--- src/rtl/video_raster_tracker_pkg.sv ---
// Shared constants and types for the raster tracker: fvht bit positions,
// lock state encoding and default 1080p geometry.
package video_raster_tracker_pkg;

  localparam int FVHT_F = 3;
  localparam int FVHT_V = 2;
  localparam int FVHT_H = 1;
  localparam int FVHT_T = 0;

  localparam int DEF_H_ACTIVE = 1920;
  localparam int DEF_V_ACTIVE = 1080;
  localparam int DEF_CW       = 12;
  localparam int DEF_LOCK_FRM = 2;

  typedef enum logic [1:0] {
    UNLOCKED = 2'd0,
    ACQUIRE  = 2'd1,
    LOCKED   = 2'd2
  } raster_state_t;

endpackage

--- src/rtl/video_raster_tracker_if.sv ---
// Video in/out bundle of the raster tracker; slave side is the tracker itself.
interface video_raster_tracker_if #(
  parameter int CW = 12
);
  logic          cen_i;
  logic [3:0]    fvht_i;
  logic [19:0]   vdat_i;
  logic          err_clr_i;
  logic [3:0]    fvht_o;
  logic [19:0]   vdat_o;
  logic [CW-1:0] hcount_o;
  logic [CW-1:0] vcount_o;
  logic          active_o;
  logic          chroma_cr_o;
  logic          sol_o;
  logic          sof_o;
  logic          locked_o;
  logic          err_o;

  modport master (
    output cen_i, fvht_i, vdat_i, err_clr_i,
    input  fvht_o, vdat_o, hcount_o, vcount_o, active_o, chroma_cr_o,
           sol_o, sof_o, locked_o, err_o
  );

  modport slave (
    input  cen_i, fvht_i, vdat_i, err_clr_i,
    output fvht_o, vdat_o, hcount_o, vcount_o, active_o, chroma_cr_o,
           sol_o, sof_o, locked_o, err_o
  );
endinterface

--- src/rtl/video_raster_tracker_fvht_edge_detect.sv ---
// Previous-sample registers for v/h blanking flags and their rise/fall strobes.
module video_raster_tracker_fvht_edge_detect (
  input  logic clk_i,
  input  logic rst_i,
  input  logic cen_i,
  input  logic v_i,
  input  logic h_i,
  output logic v_rise_o,
  output logic v_fall_o,
  output logic h_rise_o,
  output logic h_fall_o
);
  logic v_prev, h_prev;

  // Clearing to 0 means a reset taken mid-line never fakes a falling edge.
  always_ff @(posedge clk_i) begin
    if (rst_i) begin
      v_prev <= 1'b0;
      h_prev <= 1'b0;
    end else if (cen_i) begin
      v_prev <= v_i;
      h_prev <= h_i;
    end
  end

  assign v_rise_o = ~v_prev & v_i;
  assign v_fall_o = v_prev & ~v_i;
  assign h_rise_o = ~h_prev & h_i;
  assign h_fall_o = h_prev & ~h_i;
endmodule

--- src/rtl/video_raster_tracker.sv ---
// Decodes fvht timing into registered raster coordinates aligned with a 1-clk
// delayed copy of the video, and checks line/frame geometry for lock and errors.
module video_raster_tracker
  import video_raster_tracker_pkg::*;
#(
  parameter int H_ACTIVE = DEF_H_ACTIVE,
  parameter int V_ACTIVE = DEF_V_ACTIVE,
  parameter int CW       = DEF_CW,
  parameter int LOCK_FRM = DEF_LOCK_FRM
) (
  input logic                   clk_i,
  input logic                   rst_i,
  video_raster_tracker_if.slave vif
);
  localparam int CCW = $clog2(LOCK_FRM + 1);

  function automatic logic [CW-1:0] sat_inc(input logic [CW-1:0] x);
    return (&x) ? x : x + 1'b1;
  endfunction

  logic v_rise, v_fall, h_rise, h_fall;
  logic v_in, h_in;

  assign v_in = vif.fvht_i[FVHT_V];
  assign h_in = vif.fvht_i[FVHT_H];

  video_raster_tracker_fvht_edge_detect u_edge (
    .clk_i    (clk_i),
    .rst_i    (rst_i),
    .cen_i    (vif.cen_i),
    .v_i      (v_in),
    .h_i      (h_in),
    .v_rise_o (v_rise),
    .v_fall_o (v_fall),
    .h_rise_o (h_rise),
    .h_fall_o (h_fall)
  );

  // tracking state
  logic          in_frame_q, in_frame_d;
  logic          first_line_q, first_line_d;
  logic [CW-1:0] line_idx_q, line_idx_d;
  logic [CW-1:0] sample_cnt_q, sample_cnt_d;
  logic          frame_err_q, frame_err_d;
  raster_state_t state_q, state_d;
  logic [CCW-1:0] clean_cnt_q, clean_cnt_d;

  // output registers
  logic [3:0]    fvht_q;
  logic [19:0]   vdat_q;
  logic [CW-1:0] hcount_q, vcount_q;
  logic          active_q, sol_q, sof_q, err_q;

  logic          active, sol, line_err, frame_bad, frame_end, geo_err;
  logic [CW-1:0] cur_sample;
  logic [CW:0]   lines_seen;

  always_comb begin
    in_frame_d   = in_frame_q;
    first_line_d = first_line_q;
    line_idx_d   = line_idx_q;
    sample_cnt_d = sample_cnt_q;
    frame_err_d  = frame_err_q;
    cur_sample   = sample_cnt_q;
    line_err     = 1'b0;
    frame_bad    = 1'b0;
    frame_end    = 1'b0;
    sol          = 1'b0;
    lines_seen   = first_line_q ? '0 : {1'b0, line_idx_q} + 1'b1;

    // Geometry checks close out the line/frame that was open before this sample.
    if (h_rise && in_frame_q && !first_line_q && sample_cnt_q != CW'(H_ACTIVE))
      line_err = 1'b1;
    if (v_rise && in_frame_q) begin
      frame_end = 1'b1;
      frame_bad = (lines_seen != (CW+1)'(V_ACTIVE));
    end

    if (v_fall) begin
      in_frame_d   = 1'b1;
      line_idx_d   = '0;
      first_line_d = 1'b1;
      frame_err_d  = 1'b0;
    end
    if (v_rise)
      in_frame_d = 1'b0;
    if (line_err)
      frame_err_d = 1'b1;

    // The v edge is applied first, so a line can open on the same sample.
    if (h_fall && in_frame_d && !v_in) begin
      cur_sample = '0;
      sol        = 1'b1;
      if (first_line_d) first_line_d = 1'b0;
      else              line_idx_d   = sat_inc(line_idx_d);
    end

    active = ~h_in & ~v_in & in_frame_d & ~first_line_d;
    if (active)
      sample_cnt_d = sat_inc(cur_sample);
    sol     = sol & active;
    geo_err = line_err | frame_bad;
  end

  always_comb begin
    state_d     = state_q;
    clean_cnt_d = clean_cnt_q;
    unique case (state_q)
      UNLOCKED: if (v_fall) begin
        state_d     = ACQUIRE;
        clean_cnt_d = '0;
      end
      ACQUIRE: begin
        if (geo_err)
          clean_cnt_d = '0;
        else if (frame_end && !frame_err_q) begin
          if (clean_cnt_q + 1'b1 == CCW'(LOCK_FRM)) begin
            state_d     = LOCKED;
            clean_cnt_d = '0;
          end else begin
            clean_cnt_d = clean_cnt_q + 1'b1;
          end
        end
      end
      LOCKED:  if (geo_err) state_d = UNLOCKED;
      default: state_d = UNLOCKED;
    endcase
  end

  always_ff @(posedge clk_i) begin
    if (rst_i) begin
      state_q     <= UNLOCKED;
      clean_cnt_q <= '0;
    end else if (vif.cen_i) begin
      state_q     <= state_d;
      clean_cnt_q <= clean_cnt_d;
    end
  end

  always_ff @(posedge clk_i) begin
    if (rst_i) begin
      in_frame_q   <= 1'b0;
      first_line_q <= 1'b0;
      line_idx_q   <= '0;
      sample_cnt_q <= '0;
      frame_err_q  <= 1'b0;
      fvht_q       <= '0;
      vdat_q       <= '0;
      hcount_q     <= '0;
      vcount_q     <= '0;
      active_q     <= 1'b0;
      sol_q        <= 1'b0;
      sof_q        <= 1'b0;
      err_q        <= 1'b0;
    end else if (vif.cen_i) begin
      in_frame_q   <= in_frame_d;
      first_line_q <= first_line_d;
      line_idx_q   <= line_idx_d;
      sample_cnt_q <= sample_cnt_d;
      frame_err_q  <= frame_err_d;
      fvht_q       <= vif.fvht_i;
      vdat_q       <= vif.vdat_i;
      hcount_q     <= active ? cur_sample : '0;
      vcount_q     <= active ? line_idx_d : '0;
      active_q     <= active;
      sol_q        <= sol;
      sof_q        <= sol && (line_idx_d == '0);
      err_q        <= geo_err | (err_q & ~vif.err_clr_i);
    end
  end

  assign vif.fvht_o      = fvht_q;
  assign vif.vdat_o      = vdat_q;
  assign vif.hcount_o    = hcount_q;
  assign vif.vcount_o    = vcount_q;
  assign vif.active_o    = active_q;
  assign vif.chroma_cr_o = hcount_q[0];
  assign vif.sol_o       = sol_q;
  assign vif.sof_o       = sof_q;
  assign vif.locked_o    = (state_q == LOCKED);
  assign vif.err_o       = err_q;
endmodule

--- src/flat_wrapper.sv ---
// flat-port wrapper written by rule: the top's interface ports become plain ports
module video_raster_tracker_flat import video_raster_tracker_pkg::*;
#(
  parameter int H_ACTIVE = DEF_H_ACTIVE,
  parameter int V_ACTIVE = DEF_V_ACTIVE,
  parameter int CW       = DEF_CW,
  parameter int LOCK_FRM = DEF_LOCK_FRM
)
  (clk_i, rst_i, vif_cen_i, vif_fvht_i, vif_vdat_i, vif_err_clr_i, vif_fvht_o, vif_vdat_o, vif_hcount_o, vif_vcount_o, vif_active_o, vif_chroma_cr_o, vif_sol_o, vif_sof_o, vif_locked_o, vif_err_o);
  video_raster_tracker_if #(.CW(CW)) vif_i ();
  input logic clk_i;
  input logic rst_i;
  input wire logic [$bits(vif_i.cen_i)-1:0] vif_cen_i;
  input wire logic [$bits(vif_i.fvht_i)-1:0] vif_fvht_i;
  input wire logic [$bits(vif_i.vdat_i)-1:0] vif_vdat_i;
  input wire logic [$bits(vif_i.err_clr_i)-1:0] vif_err_clr_i;
  output wire logic [$bits(vif_i.fvht_o)-1:0] vif_fvht_o;
  output wire logic [$bits(vif_i.vdat_o)-1:0] vif_vdat_o;
  output wire logic [$bits(vif_i.hcount_o)-1:0] vif_hcount_o;
  output wire logic [$bits(vif_i.vcount_o)-1:0] vif_vcount_o;
  output wire logic [$bits(vif_i.active_o)-1:0] vif_active_o;
  output wire logic [$bits(vif_i.chroma_cr_o)-1:0] vif_chroma_cr_o;
  output wire logic [$bits(vif_i.sol_o)-1:0] vif_sol_o;
  output wire logic [$bits(vif_i.sof_o)-1:0] vif_sof_o;
  output wire logic [$bits(vif_i.locked_o)-1:0] vif_locked_o;
  output wire logic [$bits(vif_i.err_o)-1:0] vif_err_o;
  assign vif_i.cen_i = vif_cen_i;
  assign vif_i.fvht_i = vif_fvht_i;
  assign vif_i.vdat_i = vif_vdat_i;
  assign vif_i.err_clr_i = vif_err_clr_i;
  assign vif_fvht_o = vif_i.fvht_o;
  assign vif_vdat_o = vif_i.vdat_o;
  assign vif_hcount_o = vif_i.hcount_o;
  assign vif_vcount_o = vif_i.vcount_o;
  assign vif_active_o = vif_i.active_o;
  assign vif_chroma_cr_o = vif_i.chroma_cr_o;
  assign vif_sol_o = vif_i.sol_o;
  assign vif_sof_o = vif_i.sof_o;
  assign vif_locked_o = vif_i.locked_o;
  assign vif_err_o = vif_i.err_o;
  video_raster_tracker #(.H_ACTIVE(H_ACTIVE), .V_ACTIVE(V_ACTIVE), .CW(CW), .LOCK_FRM(LOCK_FRM)) u_core (.clk_i(clk_i), .rst_i(rst_i), .vif(vif_i));
endmodule
--- config.mk ---
export PLATFORM = ihp-sg13g2
export DESIGN_NAME = video_raster_tracker_flat
export DESIGN_NICKNAME = d
export VERILOG_FILES = /design/src/rtl/video_raster_tracker_pkg.sv /design/src/rtl/video_raster_tracker_if.sv /design/src/rtl/video_raster_tracker_fvht_edge_detect.sv /design/src/rtl/video_raster_tracker.sv /design/src/flat_wrapper.sv
export SDC_FILE = /design/constraint.sdc
export NUM_CORES = 1
export LEC_CHECK = 0
export ABC_AREA = 1
export BUFFER_PORTS_ARGS = -buffer_cell sg13g2_buf_2
export CORE_MARGIN = 22
export CORE_UTILIZATION = 30
export CTS_CLUSTER_SIZE = 7
export DETAILED_ROUTE_END_ITERATION = 8
export PLACE_DENSITY = 0.45
export SLEW_MARGIN = 20
export SYNTH_ARGS = -nofsm -noshare
export SYNTH_HDL_FRONTEND = slang
export SYNTH_SLANG_ARGS = --single-unit
--- constraint.sdc ---
create_clock -name clk_i -period 4.5 [get_ports clk_i]
set_input_delay 1.35 -clock clk_i [delete_from_list [all_inputs] [get_ports clk_i]]
set_output_delay 1.35 -clock clk_i [all_outputs]
set_load 0.01 [all_outputs]
==> impl_metrics.yaml, run 1 <==
setup_path:
  max_stage_delay_ns: 0.28
  crit_arrival_ns: 2.93
  endpoint_kind: "flip-flop"
  regToRegStartpoint: "u_core.vif.fvht_o[2]"
  cp_common_cell: "buf_1"
  critPathLaunchType: "input pin"
  crit_type: "input pin to flip-flop"
  critPathLaunch: "vif_fvht_i[2]"
  crit_path_max_fanout: 8
  required_ns: 4.67
  path_cells: "buf_2 > inv_4 > nand2_1 > buf_1 > nand2_2 > a21oi_1 > nand2_1 > inv_1 > buf_1 > buf_1 > o21ai_1 > a21oi_1"
  cp_slowest_cell: "nand2_1"
job:
  cap_violations: 0
synth:
  ys_seq_area_frac: 0.520
  synth.distinct_cells: 28
  postSynthAreaPerCell_um2: 14.4
  yosys-top-cells-area: "dfrbpq_1 (52%), a21oi_1 (9.0%), o21ai_1 (6.8%)"
  synth-seq-cells: 83
  synth.cell_area_mm2: 0.00783
  syn_inst: 542
  synth_top_cell_area_share: 0.520
  synth_warnings: 1
  netlist.top_cell.by_area: "dfrbpq_1"
floorplan:
  coreArea_mm2: 0.0256
  dieHeight_um: 206
  die_area_mm2: 0.0422
  start_util: 0.306
  rows: 42
  nWellTaps: 0
  pin_count: 82
  dieWidth_um: 206
final_layout:
  fin_area_mm2: 0.0100
  multi_input_comb_area_mm2: 0.00308
  layoutNonFillerInstCount: 742
  syn2layout_area_growth_pct: 27.8
  final-seq-area_mm2: 0.00407
  nFillCells: 1700
  drive_gt1_frac: 0.150
  final_nets: 759
  n_antenna_cell: 0
grt:
  antenna_found_initial: 0
  gr-usage-metal4: 0
  grt_max_degree: 17
  grt_pass1_wl_um: 26900
  grt_use_metal2: 0.127
  grt_overflow: 0
  grt.busiest_layer: "Metal2"
  grt_pass1_vias: 4179
  metal3_usage: 0.101
  track_usage: 0.0564
sta:
  fin_crit_sh: 0.614
  rsz0062_at_grt: "no"
  drv_slew: 0
  fin_setup_tns_ns: 0
  setup_violations: 0
  fmax_mhz: 362
  slew_headroom: 0.873
  drv_fanout: 1
  fin_worst_skew_ns: 0.00987
  min_period_ns: 2.76
  worstMarginPinSlew_ns: 0.319
  hold_viol: 0
routing:
  drc: 0
  dr.pass1.iters: 4
  wirelength_um: 17100
  drtAntennaViolNets: 0
  drt_iter0_markers: 159
  vias: 3926
  wl_per_cell_um: 23.0
  viasPerCell: 5.29
clock_tree:
  cts_tree: "built"
  cts_buffer_depth: 2
  clk_latency_ns: 0.30
  clk_pin_slew_ns: 0.03
  clock_sinks: 83
  postCtsSetupRepairBufs: 0
  cts_hold_buf: 0
  cts_made_buffers: 17
  clockRootBuffer: "buf_8"
  cts_max_level: 4
  cts-resized-gates: 0
place:
  place_area_mm2: 0.00918
  dp_hpwl_um: 13600
  gp_congestion: 0.558
  io_buffers: 81
  dp.cells: 712
outcome:
  violations: "max-fanout violations"
  status: "finished with violations"
hold_path:
  min-delay-start: "u_core.clean_cnt_q[1]"
  hold_path.class: "flip-flop to flip-flop"
power:
  ir_worst_vdd_uv: 2120
  cellPowerDensity_mw_per_mm2: 195
  power_leakage_uw: 1.01
report_power, final:
group,switching [uW],internal [uW]
Sequential,13.4,1030
Clock,248,541
Combinational,70.6,40.3
Total,332,1610
path summary, 6_finish.rpt:
kind                                               end  slack [ns]  cells past startpoint
worst max register to register  u_core.sample_cnt_q[6]        2.64                     10
worst min-delay path             u_core.clean_cnt_q[1]        0.28                      2
worst min register to register   u_core.clean_cnt_q[1]        0.28                      2
worst max-delay path            u_core.sample_cnt_q[6]        1.74                     12
worst max-delay path, delay by kind of cell:
| family | cells | cell delay [ns] |
|---|---|---|
| AO/OA/AOI/OAI | 3 | 0.25 |
| buffers and inverters | 6 | 0.87 |
| AND/OR/NAND/NOR | 3 | 0.46 |
through the flow:
step	util	hold slack, ns	total power [uW]	setup WS [ns]
2_1_floorplan	-	0.258	1120	2.00
3_3_place_gp	0.359	0.275	1160	1.42
3_5_place_dp	0.359	0.274	1170	1.40
4_1_cts	0.391	0.284	1970	1.72
5_1_grt	0.391	0.297	2020	1.56
6_report	0.391	0.281	1950	1.74
cell usage after synthesis:
| cell type | count |
|---|---|
| a21o_1 | 2 |
| a21oi_1 | 78 |
| a221oi_1 | 2 |
| a22oi_1 | 12 |
| and2_1 | 2 |
| and3_1 | 1 |
| buf_1 | 29 |
| buf_4 | 1 |
| buf_8 | 1 |
| dfrbpq_1 | 83 |
| inv_1 | 68 |
| inv_2 | 4 |
| inv_4 | 2 |
| nand2_1 | 67 |
| nand2_2 | 2 |
| nand2b_1 | 11 |
| nand3_1 | 22 |
| nand3b_1 | 1 |
| nand4_1 | 6 |
| nor2_1 | 60 |
| nor2_2 | 3 |
| nor2b_1 | 7 |
| nor3_1 | 8 |
| nor3_2 | 2 |
| nor4_1 | 4 |
| o21ai_1 | 59 |
| tiehi | 1 |
| xnor2_1 | 4 |
placed cells by master (no fill, tap or decap), types with 3 or more instances in the layout:
master,count
a21oi_1,78
a22oi_1,12
buf_1,38
buf_16,16
buf_2,81
dfrbpq_1,83
inv_1,81
inv_2,4
nand2_1,67
nand2b_1,11
nand3_1,22
nand4_1,6
nor2_1,60
nor2_2,3
nor2b_1,7
nor3_1,8
nor4_1,4
o21ai_1,59
tiehi,83
xnor2_1,4
area by class of cell:
class                   count  share of cell area
tie cells                  83              0.0602
repair buffers            119               0.101
flip-flops and latches     83               0.406
inverters                  74              0.0421
clock buffers              17              0.0749
multi-input cells         353               0.308
clock inverters            13             0.00707
flip-flops by register name, summed over array words and instances (netlist names), 2 cells and up:
name,flops
u_core.vif.vdat_o,20
u_core.line_idx_q,12
u_core.sample_cnt_q,12
u_core.vif.hcount_o,12
u_core.vif.vcount_o,12
u_core.vif.fvht_o,4
u_core.clean_cnt_q,2
u_core.state_q,2
layer usage:
metal,up-vias,wire length (um)
Metal1,2153,-
Metal2,1726,8390
Metal3,45,8470
Metal4,2,225
Metal5,-,7
cell families after synthesis:
| group | count (synthesis) | share of synthesized area |
|---|---|---|
| xor gates and xnor gates | 4 | 0.00742 |
| other | 1 | 0.000927 |
| and+or+nand+nor | 196 | 0.204 |
| AOI/OAI and AO/OA | 153 | 0.182 |
| buffers and inverters | 105 | 0.0856 |
| DFF | 83 | 0.520 |
Note: power is estimated with default switching activity, not from simulation.
==> run 2: changes to the inputs <==
--- a/config.mk
+++ b/config.mk
@@ -5,7 +5,7 @@
 export SDC_FILE = /design/constraint.sdc
 export NUM_CORES = 1
 export LEC_CHECK = 0
-export ABC_AREA = 1
+export ABC_AREA = 0
 export BUFFER_PORTS_ARGS = -buffer_cell sg13g2_buf_2
 export CORE_MARGIN = 22
 export CORE_UTILIZATION = 30
==> constraint.sdc (replaced) <==
create_clock -name clk_i -period 2.74 [get_ports clk_i]
set_input_delay 0.822 -clock clk_i [delete_from_list [all_inputs] [get_ports clk_i]]
set_output_delay 0.822 -clock clk_i [all_outputs]
set_load 0.01 [all_outputs]
==> run 2 against run 1 <==
Net effect:
- the flow still finishes with violations (max-fanout violations)
- synthesized cell count down 0.18%
- sequential share of layout area down 0.87 points
- largest power group unchanged
- largest cell class unchanged
- global-route usage up 0.17 points
- final cell count down 1.6%
- area after synthesis up 6.0%
- critical path depth down 3
- routed wire length up 8.0%
- cell area up 2.2%
- first-iteration DRC count up 11%
- die area up 4.7%
==> impl_metrics.yaml, run 2 <==
synth:
  synth.distinct_cells: 34
  netlist_top_cells_count: "dfrbpq_1 (83), nand2_1 (81), a21oi_1 (68)"
  yosysMostFrequentCell: "dfrbpq_1"
  synth.cell_area_mm2: 0.00829
  postSynthAreaPerCell_um2: 15.3
  synth_warnings: 1
  synthFlopType: "dfrbpq_1"
  yosys-top-cells-area: "dfrbpq_1 (49%), a21oi_1 (7.4%), nand2_1 (7.1%)"
  netlist.top_cell.by_area: "dfrbpq_1"
  syn_inst: 541
  synth-seq-cells: 83
  synth_top_cell_area_share: 0.490
  ys_seq_area_frac: 0.490
routing:
  dr_wl_metal3_um: 7970
  wl_per_cell_um: 25.3
  viasPerCell: 5.64
  wl_metal2_um: 10400
  vias: 4120
  drc: 0
  wirelength_um: 18500
  wl_metal4_um: 93
  drt_iter0_markers: 176
  drtAntennaViolNets: 0
  dr.pass1.iters: 4
place:
  dp_hpwl_um: 14800
  place_area_mm2: 0.00940
  place_ws_ns: 0.454
  gp_congestion: 0.511
  io_buffers: 81
floorplan:
  start_util: 0.307
  coreArea_mm2: 0.0270
  dieHeight_um: 210
  pin_count: 82
  die_area_mm2: 0.0442
  dieWidth_um: 210
  rows: 43
  nWellTaps: 0
clock_tree:
  clk_latency_ns: 0.31
  cts_max_level: 4
  cts-resized-gates: 0
  postCtsSetupRepairBufs: 0
  cts_tree: "built"
  cts_made_buffers: 17
  clk_pin_slew_ns: 0.03
  cts_buffer_depth: 2
  clockRootBuffer: "buf_8"
  clock_sinks: 83
  cts_hold_buf: 0
setup_path:
  required_ns: 2.92
  critPathLaunchType: "input pin"
  crit_path_max_fanout: 8
  endpoint_kind: "flip-flop"
  crit_arrival_ns: 2.17
  crit_type: "input pin to flip-flop"
power:
  cellPowerDensity_mw_per_mm2: 306
  combinationalPowerShare: 0.043
  switching_share: 0.166
  switchingPower_uw: 517
  p_int_uw: 2610
  ir_worst_vdd_uv: 3410
  pwr-share-clk: 0.419
  power_leakage_uw: 1.07
  p_seq_frac: 0.538
sta:
  drv_slew: 0
  rsz0062_at_grt: "no"
  fin_crit_sh: 0.725
  slew_headroom: 0.823
  setup_ws_ns: 0.755
  min_period_ns: 1.99
  hold_viol: 0
  fin_setup_tns_ns: 0
  fmax_mhz: 504
  setup_violations: 0
  fin_worst_skew_ns: 0.0148
  drv_fanout: 1
  worstMarginPinSlew_ns: 0.443
outcome:
  status: "finished with violations"
  violations: "max-fanout violations"
final_layout:
  final_cell_mix: "dfrbpq_1 (83), tiehi (83), nand2_1 (81), buf_2 (81), a21oi_1 (68)"
  syn2layout_area_growth_pct: 23.3
  largest_reg_flops: 20
  final_nets: 747
  fin_area_mm2: 0.0102
  fin_util: 0.379
  drive_gt1_frac: 0.149
  n_antenna_cell: 0
grt:
  grt_pass1_vias: 4340
  track_usage: 0.0580
  antenna_found_initial: 0
  grt_overflow: 0
  grt_pass1_wl_um: 29300
  grt_max_degree: 17
hold_path:
  hold_path.class: "flip-flop to flip-flop"
job:
  cap_violations: 0
run 2: power groups by stage:
stage          Clock, uW  Sequential [uW]  Combinational, uW
4_1_cts             1340             1680                135
2_1_floorplan          0             1700               89.2
3_3_place_gp           0             1700                134
5_1_grt             1400             1680                154
3_5_place_dp           0             1700                135
6_report            1310             1680                134
run 2: logic make-up after synthesis:
| family | synth area share |
|---|---|
| AO/OA/AOI/OAI | 0.159 |
| XOR/XNOR | 0.0105 |
| buffers and inverters | 0.0790 |
| flip-flops | 0.490 |
| multiplexers | 0.00657 |
| other | 0.000875 |
| AND/OR/NAND/NOR | 0.254 |
run 2: final cells by class:
| type | count | area [um2] |
|---|---|---|
| clock buffer | 17 | 749 |
| clock inverter | 13 | 70.8 |
| fill | 1811 | 16800 |
| inverter | 21 | 114 |
| multi-input combinational | 388 | 3560 |
| sequential | 83 | 4070 |
| tie | 83 | 602 |
| timing repair buffer | 125 | 1050 |
run 2: metal layers:
metal / GRT usage / vias to the layer above / part of all wire
Metal1: - / 2210 / -
Metal2: 0.149 / 1877 / 0.56
Metal3: 0.0895 / 33 / 0.43
Metal4: 0 / 0 / 0.0050
Metal5: 0 / - / 0
run 2: critical path, stage by stage:
cell and delay [ns]:
buf_2 0.09, or2_1 0.09, buf_1 0.17, nor3_2 0.15
buf_1 0.15, nor4_2 0.23, and2_1 0.27, o21ai_1 0.11
a21oi_1 0.08
run 2: path summary, 6_finish.rpt:
kind	depth (start not counted)	startpoint	to	slack, ns
max reg2reg	8	u_core.vif.fvht_o[2]	u_core.sample_cnt_q[4]	1.13
min	2	u_core.clean_cnt_q[1]	u_core.clean_cnt_q[1]	0.27
max	9	vif_fvht_i[2]	u_core.sample_cnt_q[4]	0.75
min reg2reg	2	u_core.clean_cnt_q[1]	u_core.clean_cnt_q[1]	0.27
run 2: per-stage QoR:
stage	instances	hold WS, ns	power [uW]
after floorplan	623	0.249	1780
after global placement	700	0.267	1830
after detailed placement	700	0.265	1830
after CTS	730	0.275	3160
after global routing	730	0.288	3230
final	730	0.271	3120
==> run 3: changes to the inputs <==
==> constraint.sdc (replaced) <==
create_clock -name clk_i -period 2 [get_ports clk_i]
set_input_delay 0.6 -clock clk_i [delete_from_list [all_inputs] [get_ports clk_i]]
set_output_delay 0.6 -clock clk_i [all_outputs]
set_load 0.01 [all_outputs]
==> run 3 against run 2 <==
Net effect:
- the run still ends with max-fanout violations unresolved
- final cell count increased by 0.14%
- combinational power increased by 37%
- cell area up 0.32%
- routed wire length is 2.0% higher
- clock power grew 37%
- first-iteration DRC count shrank 4.0%
- largest cell class unchanged
==> impl_metrics.yaml, run 3 (same netlist as run 2, synthesis figures left out) <==
outcome:
  status: "finished with violations"
  violations: "max-fanout violations"
setup_path:
  endpoint: "u_core.sample_cnt_q[6]"
  crit_type: "input pin to flip-flop"
  regToRegStartpoint: "u_core.vif.fvht_o[2]"
  crit_path_max_fanout: 8
  max_stage_delay_ns: 0.26
  path_depth: 8
  endpoint_kind: "flip-flop"
  critPathTopFamily: "simple AND/OR/NAND/NOR gates"
  rrSetupSlack_ns: 0.48
  r2r_cells: 8
  critPathLaunch: "vif_fvht_i[2]"
  critPathLaunchType: "input pin"
  path_buf_inv: 3
  cp_slowest_cell: "nor3_2"
  r2r-end: "u_core.sample_cnt_q[6]"
  required_ns: 2.18
  path_cells: "buf_2 > or2_1 > nor3_2 > buf_1 > buf_1 > nor2_1 > nor3_1 > nor3_2"
  crit_arrival_ns: 1.78
sta:
  slew_headroom: 0.840
  min_period_ns: 1.60
  fmax_mhz: 625
  drv_slew: 0
  setup_violations: 0
  fin_setup_tns_ns: 0
  rsz0062_at_grt: "no"
  hold_viol: 0
  drv_fanout: 1
  fin_crit_sh: 0.800
  worstMarginPinSlew_ns: 0.402
  fin_worst_skew_ns: 0.00437
clock_tree:
  cts_tree: "built"
  cts-resized-gates: 0
  cts_hold_buf: 0
  cts_made_buffers: 17
  clk_pin_slew_ns: 0.03
  clk_latency_ns: 0.30
  clockRootBuffer: "buf_8"
  cts_max_level: 4
  cts_buffer_depth: 2
  postCtsSetupRepairBufs: 0
  clock_sinks: 83
routing:
  drt_iter0_markers: 169
  vias: 4116
  drc: 0
  viasPerCell: 5.63
  wl_per_cell_um: 25.8
  dr.pass1.iters: 4
  dr_wl_metal3_um: 8200
  drtAntennaViolNets: 0
  wl_metal4_um: 302
  wirelength_um: 18800
  wl_metal2_um: 10300
place:
  gp_congestion: 0.516
  dp_hpwl_um: 15000
  io_buffers: 81
grt:
  grt_overflow: 0
  grt_use_metal2: 0.147
  track_usage: 0.0585
  antenna_found_initial: 0
  gr-usage-metal4: 0.000300
  grt_pass1_wl_um: 29400
  grt.busiest_layer: "Metal2"
  metal3_usage: 0.0926
  grt_max_degree: 17
  grt_pass1_vias: 4283
final_layout:
  final_nets: 748
  syn2layout_area_growth_pct: 23.7
  nFillCells: 1786
  largest_reg_flops: 20
  drive_gt1_frac: 0.153
  n_antenna_cell: 0
  fin_util: 0.380
  final_cell_mix: "dfrbpq_1 (83), tiehi (83), buf_2 (82)"
hold_path:
  hold_path.class: "flip-flop to flip-flop"
power:
  cellPowerDensity_mw_per_mm2: 417
  switchingPower_uw: 712
  ir_worst_vdd_uv: 6360
  finalPower_uw: 4280
  p_seq_frac: 0.538
  combinationalPowerShare: 0.043
  pwr-share-clk: 0.419
  switching_share: 0.166
  power_leakage_uw: 1.08
  p_int_uw: 3570
floorplan:
  pin_count: 82
  start_util: 0.307
  die_area_mm2: 0.0442
  dieWidth_um: 210
  nWellTaps: 0
  dieHeight_um: 210
  coreArea_mm2: 0.0270
  rows: 43
job:
  cap_violations: 0
run 3: cell types whose count changed in the layout (fill, tap and decap cells not counted):
cell / previous run / this run
buf_4: 0 / 1
buf_8: 1 / 2
buf_2: 81 / 82
buf_1: 44 / 42
run 3: metal layers:
metal | vias up | part of all wire
Metal5 | - | 0.00021
Metal4 | 2 | 0.016
Metal3 | 71 | 0.44
Metal2 | 1837 | 0.55
Metal1 | 2206 | -
run 3: worst reg2reg max path, stage by stage, from the launching register on:
cell and delay, ns:
dfrbpq_1 0.25, buf_1 0.17, nor2_2 0.11, nor3_2 0.24, buf_1 0.16, buf_1 0.18, nor2_1 0.09, nor3_1 0.13
nor3_2 0.07
run 3: through the flow:
step / hold slack, ns / std cells / instance area (um2) / setup slack [ns]
final: 0.268 / 731 / 10300 / 0.401
after global routing: 0.300 / 731 / 10300 / 0.298
after CTS: 0.274 / 731 / 10300 / 0.400
after detailed placement: 0.265 / 701 / 9430 / 0.0778
after global placement: 0.265 / 701 / 9430 / 0.133
after floorplan: 0.249 / 623 / 8890 / 0.385
run 3: power groups by stage:
| stage | registers (uW) | logic (uW) | clock network (uW) |
|---|---|---|---|
| after floorplan | 2320 | 122 | 0 |
| after global placement | 2320 | 184 | 0 |
| after detailed placement | 2320 | 186 | 0 |
| after CTS | 2300 | 187 | 1840 |
| after global routing | 2310 | 211 | 1910 |
| final | 2300 | 184 | 1790 |
run 3: worst min-delay path by stage:
stage | startpoint | cells past startpoint | end
4_1_cts | u_core.clean_cnt_q[1] | 2 | u_core.clean_cnt_q[1]
2_1_floorplan | u_core.clean_cnt_q[1] | 2 | u_core.clean_cnt_q[1]
3_3_place_gp | u_core.clean_cnt_q[1] | 2 | u_core.clean_cnt_q[1]
5_1_grt | u_core.clean_cnt_q[1] | 2 | u_core.clean_cnt_q[1]
3_5_place_dp | u_core.clean_cnt_q[1] | 2 | u_core.clean_cnt_q[1]
6_report | u_core.clean_cnt_q[1] | 2 | u_core.clean_cnt_q[1]
run 3: final cells by class:
cell class,count,area (um2),share of cell area
clock buffer,17,749,0.0731
clock inverter,13,70.8,0.00690
inverter,21,114,0.0111
multi-input combinational,388,3560,0.348
sequential,83,4070,0.397
tie,83,602,0.0588
timing repair buffer,126,1090,0.106
